## src/rtl/mac_host_seq.sv

```systemverilog
// Host-side sequencer for the 4-lane 7-bit dot-product accelerator: shifts one job in,
// waits out the accelerator pipeline, then reassembles the alternating result bytes.
module mac_host_seq #(
    parameter int LAT      = 2,
    parameter int READ_MAX = 8
) (
    input  logic        clk,
    input  logic        rst_n,
    input  logic        in_valid,
    output logic        in_ready,
    input  logic [27:0] in_data,
    input  logic [27:0] in_weights,
    input  logic        in_load_w,
    output logic        out_valid,
    input  logic        out_ready,
    output logic [15:0] out_result,
    output logic        out_err,
    output logic        busy,
    output logic [7:0]  mac_ui,
    output logic [1:0]  mac_sel,
    input  logic [7:0]  mac_byte,
    input  logic        mac_phase
);

    localparam int CNT_W = $clog2(((READ_MAX > LAT) ? READ_MAX : LAT) + 4);

    localparam logic [1:0] SEL_DATA = 2'b00;
    localparam logic [1:0] SEL_WGT  = 2'b11;
    localparam logic [1:0] SEL_READ = 2'b10;
    localparam logic [1:0] SEL_IDLE = 2'b01;

    typedef enum logic [2:0] {
        S_IDLE,
        S_LOAD_D,
        S_LOAD_W,
        S_WAIT,
        S_CAPTURE,
        S_DONE
    } state_t;

    state_t             state;
    logic [CNT_W-1:0]   cnt;
    logic               lw_q;
    logic               lo_ok;
    logic               hi_ok;
    logic [27:0]        d_q;
    logic [27:0]        w_q;
    logic [7:0]         lo_q;
    logic [7:0]         hi_q;

    logic               accept;
    logic               load_last;
    logic               w_shift;
    logic               cap_lo_ok;
    logic               cap_hi_ok;
    logic [7:0]         cap_lo;
    logic [7:0]         cap_hi;

    assign in_ready  = (state == S_IDLE);
    assign busy      = (state != S_IDLE);
    assign accept    = in_valid && in_ready;
    assign load_last = (cnt == CNT_W'(3));
    // Weights shift out starting on the edge that leaves LOAD_D, so element 3 goes first.
    assign w_shift   = (state == S_LOAD_D && load_last && lw_q) || (state == S_LOAD_W);

    // The current cycle's sample counts toward completion.
    assign cap_lo_ok = lo_ok | mac_phase;
    assign cap_hi_ok = hi_ok | ~mac_phase;
    assign cap_lo    = mac_phase ? mac_byte : lo_q;
    assign cap_hi    = mac_phase ? hi_q : mac_byte;

    // Element shift registers and byte holding registers; no reset needed.
    always_ff @(posedge clk) begin
        if (accept) begin
            d_q  <= in_data << 7;
            w_q  <= in_weights;
            lo_q <= 8'd0;
            hi_q <= 8'd0;
        end else begin
            if (state == S_LOAD_D) d_q <= d_q << 7;
            if (w_shift) w_q <= w_q << 7;
            if (state == S_CAPTURE) begin
                lo_q <= cap_lo;
                hi_q <= cap_hi;
            end
        end
    end

    always_ff @(posedge clk) begin
        if (!rst_n) begin
            state      <= S_IDLE;
            cnt        <= '0;
            lw_q       <= 1'b0;
            lo_ok      <= 1'b0;
            hi_ok      <= 1'b0;
            mac_sel    <= SEL_IDLE;
            mac_ui     <= 8'd0;
            out_valid  <= 1'b0;
            out_err    <= 1'b0;
            out_result <= 16'd0;
        end else begin
            case (state)
                S_IDLE: begin
                    mac_sel <= SEL_IDLE;
                    mac_ui  <= 8'd0;
                    if (accept) begin
                        lw_q    <= in_load_w;
                        lo_ok   <= 1'b0;
                        hi_ok   <= 1'b0;
                        cnt     <= '0;
                        state   <= S_LOAD_D;
                        mac_sel <= SEL_DATA;
                        mac_ui  <= {1'b0, in_data[27:21]};
                    end
                end
                S_LOAD_D: begin
                    if (load_last) begin
                        cnt <= '0;
                        if (lw_q) begin
                            state   <= S_LOAD_W;
                            mac_sel <= SEL_WGT;
                            mac_ui  <= {1'b0, w_q[27:21]};
                        end else begin
                            state   <= S_WAIT;
                            mac_sel <= SEL_READ;
                            mac_ui  <= 8'd0;
                        end
                    end else begin
                        cnt    <= cnt + 1'b1;
                        mac_ui <= {1'b0, d_q[27:21]};
                    end
                end
                S_LOAD_W: begin
                    if (load_last) begin
                        cnt     <= '0;
                        state   <= S_WAIT;
                        mac_sel <= SEL_READ;
                        mac_ui  <= 8'd0;
                    end else begin
                        cnt    <= cnt + 1'b1;
                        mac_ui <= {1'b0, w_q[27:21]};
                    end
                end
                S_WAIT: begin
                    if (cnt == CNT_W'(LAT - 1)) begin
                        cnt   <= '0;
                        state <= S_CAPTURE;
                    end else begin
                        cnt <= cnt + 1'b1;
                    end
                end
                S_CAPTURE: begin
                    lo_ok <= cap_lo_ok;
                    hi_ok <= cap_hi_ok;
                    if (cap_lo_ok && cap_hi_ok) begin
                        out_result <= {cap_hi, cap_lo};
                        out_valid  <= 1'b1;
                        out_err    <= 1'b0;
                        state      <= S_DONE;
                        mac_sel    <= SEL_IDLE;
                    end else if (cnt == CNT_W'(READ_MAX - 1)) begin
                        // Missing byte reads as 0 since it was cleared at accept.
                        out_result <= {cap_hi, cap_lo};
                        out_valid  <= 1'b1;
                        out_err    <= 1'b1;
                        state      <= S_DONE;
                        mac_sel    <= SEL_IDLE;
                    end else begin
                        cnt <= cnt + 1'b1;
                    end
                end
                S_DONE: begin
                    mac_sel <= SEL_IDLE;
                    if (out_valid && out_ready) begin
                        out_valid <= 1'b0;
                        lo_ok     <= 1'b0;
                        hi_ok     <= 1'b0;
                        state     <= S_IDLE;
                    end
                end
                default: begin
                    state   <= S_IDLE;
                    mac_sel <= SEL_IDLE;
                    mac_ui  <= 8'd0;
                end
            endcase
        end
    end

endmodule

```

## config.mk

```make
export PLATFORM = asap7
export DESIGN_NAME = mac_host_seq
export DESIGN_NICKNAME = d
export VERILOG_FILES = /design/src/rtl/mac_host_seq.sv
export SDC_FILE = /design/constraint.sdc
export NUM_CORES = 1
export LEC_CHECK = 0
export ABC_AREA = 0
export BUFFER_PORTS_ARGS = -buffer_cell BUFx2_ASAP7_75t_R
export CORE_MARGIN = 1
export CORE_UTILIZATION = 35
export CORNER = BC
export DETAILED_ROUTE_END_ITERATION = 8
export SYNTH_ARGS = -nofsm -noshare
export SYNTH_HDL_FRONTEND = slang
export SYNTH_SLANG_ARGS = --single-unit
```

## constraint.sdc

```tcl
# times in ps, capacitances in fF
create_clock -name clk -period 271 [get_ports clk]
set_input_delay 27.1 -clock clk [delete_from_list [all_inputs] [get_ports clk]]
set_output_delay 27.1 -clock clk [all_outputs]
set_load 1 [all_outputs]
```

-- Word level (Yosys, flattened, before mapping)
Cells that the tools add are included.
- register bits after elaboration: 103
- bits of input ports: 70
- output and inout bits: 30
- logic and storage cells: 101
- $add $sub $neg: 1
- equal/unequal tests: 16
- multiplexer cells: 43
- bitwise logic cells: 4
- reductions and logical operators: 23
- operators with widths (operator ; count):
    2-to-1 mux 28 bit ; 4
    2-to-1 mux 16 bit ; 2
    one-hot mux 8 bit (4 select lines) ; 1
    2-to-1 mux 8 bit ; 3
    2-to-1 mux 3 bit ; 7
    2-to-1 mux 7 bit ; 3
    2-to-1 mux 4 bit ; 5
    one-hot mux 3 bit (6 select lines) ; 1
    one-hot mux 4 bit (4 select lines) ; 1
    != test 2 bit (second input constant) ; 6
    one-hot mux 2 bit (5 select lines) ; 1
    2-to-1 mux 1 bit ; 8
    2-to-1 mux 2 bit ; 4
    AND reduction 4 bit ; 2
    nonzero test 2 bit ; 4
    == test 3 x 2 -> 1 bit (second input constant) ; 2
    == test 3 bit (second input constant) ; 2
    one-hot mux 1 bit (3 select lines) ; 2
    AND reduction 3 bit ; 2
    AND reduction 6 bit ; 1
    nonzero test 3 bit ; 2
    logical AND 1 bit ; 5
    adder 4 x 1 -> 4 bit (second input constant) ; 1
    == test 4 x 1 -> 1 bit (second input constant) ; 1
    other kinds (14) ; 17

-- Depth between registers and ports, before layout
- depth after elaboration: 6
- mapped depth: 8
- gate-level depth less buffers: 5

-- Least setup slack after synthesis
No wires, ideal clock.
- kind: register to register
- start point: register state[1]
- end point: register out_result[10]
- library setup time: 15.2 ps
- data arrival time: 179.8 ps
- required time: 255.8 ps
- setup slack: 76.0 ps
- cell stages (with the launch flop): 9
- path buffers: 3
- clock period less this slack: 195.0 ps
- cell sequence: DFFHQNx1 > NAND2x2 > OR2x2 > BUFx3 > AO21x1 > BUFx6f > BUFx12f > NAND2x1 > OA211x2
- word-level cells in the longest chain between the ends: 2
- ends and longest elaborated chain (element ; line ; RTL):
    from (decl) ; 41 ; state_t state;
    from (signal assigned) ; 91 ; state <= S_IDLE;
    from (signal assigned) ; 111 ; state <= S_LOAD_D;
    from (signal assigned) ; 120 ; state <= S_LOAD_W;
    == test 3 bit ; 102 ; case (state)
    AND reduction 2 bit (no line) ; -- ;
    to (signal assigned) ; 156 ; out_result <= {cap_hi, cap_lo};
    to (signal assigned) ; 163 ; out_result <= {cap_hi, cap_lo};
    to (decl) ; 16 ; output logic [15:0] out_result,
No other way between the ends.
A chain may end at the register's enable or synchronous reset.

-- Final worst setup path
- start point: register state[2]
- end point: register w_q[23]
- word-level cells in the longest chain between the ends: 5
- elaborated cells between the ends (all ways): 9
- classes of those cells: eq/ne (2); mux (1); reduce/logical (6)
- ends and longest elaborated chain (element ; line ; RTL):
    == test 3 x 1 -> 1 bit ; 64 ; assign w_shift = (state == S_LOAD_D && load_last && lw_q) || (state == S_LOAD_W);
    logical AND 1 bit (2 in a row) ; 64 ;
    logical OR 1 bit ; 64 ;
    nonzero test 2 bit (no line) ; -- ;
    to (signal assigned) ; 76 ; w_q <= in_weights;
    to (signal assigned) ; 81 ; if (w_shift) w_q <= w_q << 7;
    to (decl) ; 47 ; logic [27:0] w_q;
Several ways; a longest one is shown, not always the timed one.

==> impl_metrics.py <==
metrics = {
    "floorplan": {
        "core_um2": 201,
        "rows": 52,
        "die_x_um": 16.4,
        "start_util": 0.360,
        "die_y_um": 16.4,
        "pin_count": 100,
        "die-area_um2": 268,
    },
    "setup_path": {
        "rrSetupSlack_ps": 52,
        "crit_fanout": 43,
        "crit_path_top_delay_cell": "DFFHQNx1",
        "crit_type": "reg -> reg",
        "cp-end-kind": "flip-flop",
        "required_ps": 311,
        "rr_worst_depth": 6,
        "crit_arrival_ps": 259,
        "cp_cell_sequence": "AND3x1 -> AND2x2 -> BUFx6f -> NAND2x1 -> OA211x2 -> AOI21x1",
        "crit_path_end": "w_q[23]$_DFFE_PP_",
        "start_kind": "flip-flop",
        "startpoint": "state[2]$_SDFFE_PN0P_",
        "cpPeakStageDelay_ps": 60,
        "r2r_end": "w_q[23]$_DFFE_PP_",
        "r2r_start": "state[2]$_SDFFE_PN0P_",
    },
    "clock_network": {
        "cts_resized": 0,
        "cts_made_buffers": 9,
        "clk_latency_ps": 51,
        "cts_buffer_depth": 2,
        "hold_buffers": 41,
        "cts_max_level": 3,
        "clock_sinks": 102,
        "cts_setup_buffers": 0,
        "cts_root_buffer": "BUFx4",
        "cts_tree": "built",
        "clk_pin_slew_ps": 25,
    },
    "route": {
        "drtIter0Drc": 172,
        "vias_per_cell": 6.73,
        "drc_errors": 0,
        "wl_per_cell_um": 1.89,
        "drt-pass1-iter-count": 4,
        "num_vias": 5313,
        "wirelength_mm": 1.49,
        "ant_nets": 0,
    },
    "global_route": {
        "grt_pass1_vias": 5254,
        "grt_overflow": 0,
        "grt_pass1_wl_mm": 2.43,
        "grt_max_degree": 44,
        "track_usage": 0.0690,
    },
    "flow_run": {
        "drv_cap": 0,
    },
    "power": {
        "seqPwrFrac": 0.442,
        "p_comb_frac": 0.417,
        "max-vdd-ir-drop_v": 0.00623,
        "total_power_mw": 2.46,
        "p_sw_frac": 0.355,
        "power_density_mw_per_mm2": 28900,
        "switching_power_mw": 0.872,
        "p_int_mw": 1.58,
        "clkPwrFrac": 0.140,
        "leakagePower_nw": 50.6,
    },
    "min_path": {
        "hold_path.class": "in -> reg",
        "hold_path_startpoint": "in_weights[26]",
    },
    "cells_and_area": {
        "num_antenna_cells": 0,
        "seqCellArea_um2": 29.7,
        "multi_input_area_um2": 35.1,
        "drive_above_1_share": 0.423,
        "nNetsFinal": 750,
        "area_growth_pct": 17.4,
        "fillers": 1032,
    },
    "timing": {
        "tns_ps": 0,
        "slew_headroom": 0.676,
        "holdWs_ps": 2.24,
        "fin_ws_ps": 52.2,
        "slew_viol_final": 0,
        "min_period_over_period": 0.807,
        "worst_pin_slew_ps": 104,
        "skew_ps": 4.13,
        "finalSetupViolations": 0,
        "hold_violations": 0,
        "finalCriticalPeriod_ps": 219,
        "fmax_mhz": 4570,
        "grt_setup_unrepaired": "false",
    },
    "logic_synthesis": {
        "avgSynthCellArea_um2": 0.132,
        "netlist_area_um2": 72.4,
        "synth_comb_area_leader": "compound AO/OA/AOI/OAI gates",
        "synthesis.nets": 620,
        "seq_area_frac_synth": 0.411,
        "ys_ff_latch": 102,
        "ys_types": 39,
        "yosys.area_share.simple": 0.173,
        "yosys_warnings": 1,
        "synthXorXnorAreaFrac": 0,
        "synthAdderAreaFrac": 0.00181,
        "synth_compound_area_frac": 0.311,
        "syn_inst": 550,
    },
    "place": {
        "dpl_worst_slack_ps": 59.8,
        "port_buffers": 98,
        "gp_congestion": 0.540,
        "hpwl_mm": 1.07,
    },
    "run_status": {
        "status": "finished clean",
    },
}
[worst max-delay path: cells and delay by family (launching register included)]
family | cells | cell delay [ps]
buffers and inverters | 1 | 24
AOI/OAI and AO/OA | 2 | 40
and+or+nand+nor | 3 | 61
DFF | 1 | 60
[metal layers]
layer | track usage | wire length (um) | vias up | part of all wire
M5 | 0.0188 | 51 | 0 | 0.034
M7 | 0 | 0 | - | 0
M1 | - | - | 2158 | -
M3 | 0.139 | 736 | 259 | 0.49
M6 | 0 | 0 | 0 | 0
M2 | 0.151 | 576 | 2835 | 0.39
M4 | 0.0278 | 126 | 61 | 0.085
[registers in the layout (all words and copies together) (netlist names), 3 cells and up]
name,count
cnt,4
state,3
lo_q,8
out_result,16
w_q,28
mac_ui,7
d_q,21
hi_q,8
[placed cells by master, fill, tap and decap left out, types with 2 or more instances in the layout]
cell type	n
BUFx2	145
DFFHQNx1	102
NAND2x1	74
INVx1	72
OA211x2	71
NOR2x1	26
AO21x1	26
AOI21x1	23
OAI21x1	19
OA21x2	18
AO32x1	17
BUFx3	15
AO221x1	14
AND2x2	11
BUFx4	9
AND3x1	6
OR2x2	3
OR3x1	3
AND5x1	2
NAND2x2	2
OAI22x1	2
AND4x1	2
BUFx4f	2
[synthesized netlist by cell type (all sizes together)]
cell type  instances  share of area
OR5                1         0.0016
AND2              12          0.015
OA21              18          0.025
OR3                3         0.0036
AOI21             23          0.037
AND5               2         0.0032
NAND3              1         0.0022
MAJ                1         0.0018
AOI211             1         0.0024
TIELO              1        0.00060
DFFHQN           102           0.41
OA221              1         0.0032
AO32              17          0.027
AO21              27          0.033
AND4               2         0.0028
NOR3               1         0.0022
OAI22              2         0.0040
AOI22              1         0.0020
OR2                4         0.0060
OA211             71           0.11
OAI21             19          0.031
INV               73          0.045
AO221             14          0.028
NOR2              27          0.033
AND3               6         0.0073
OA31               1         0.0030
NAND2             76          0.093
BUF               42          0.059
OR4                1         0.0014
[power by group through the flow]
stage / clock (mW) / combinational [mW] / sequential, mW
floorplan: 0 / 0.922 / 1.09
global placement: 0 / 1.00 / 1.11
detailed placement: 0 / 1.01 / 1.11
CTS: 0.351 / 1.03 / 1.09
global route: 0.366 / 1.08 / 1.10
finish: 0.345 / 1.02 / 1.09
[metrics by stage]
step | std cells | utilization | cell area, um^2
finish | 789 | 0.423 | 85.0
CTS | 783 | 0.421 | 84.6
global route | 789 | 0.423 | 85.0
detailed placement | 726 | 0.397 | 79.8
floorplan | 550 | - | 72.4
global placement | 726 | 0.397 | 79.8
[cell families after synthesis]
kind of cell,count (synthesis)
simple gates,136
flops,102
buf+inv,115
fa+ha+maj,1
compound gates,195
other cells,1
[area by class of cell]
class,count,share of cell area
flip-flops and latches,102,0.350
well taps,104,0.0357
inverters,73,0.0381
clock inverters,4,0.00514
tie cells,1,0.000514
multi-input cells,332,0.413
repair buffers,161,0.141
clock buffers,12,0.0163
[worst min-delay path by stage]
stage	slack (ps)	cells after the start	to
floorplan	31	1	d_q[20]$_DFFE_PP_
global placement	35	1	w_q[20]$_DFFE_PP_
detailed placement	36	1	w_q[17]$_DFFE_PP_
CTS	0.03	3	w_q[6]$_SDFFCE_PN0P_
global route	0.2	3	d_q[14]$_DFFE_PP_
finish	2	4	w_q[26]$_DFFE_PP_
No activity file was read; power rests on OpenSTA's default activity.
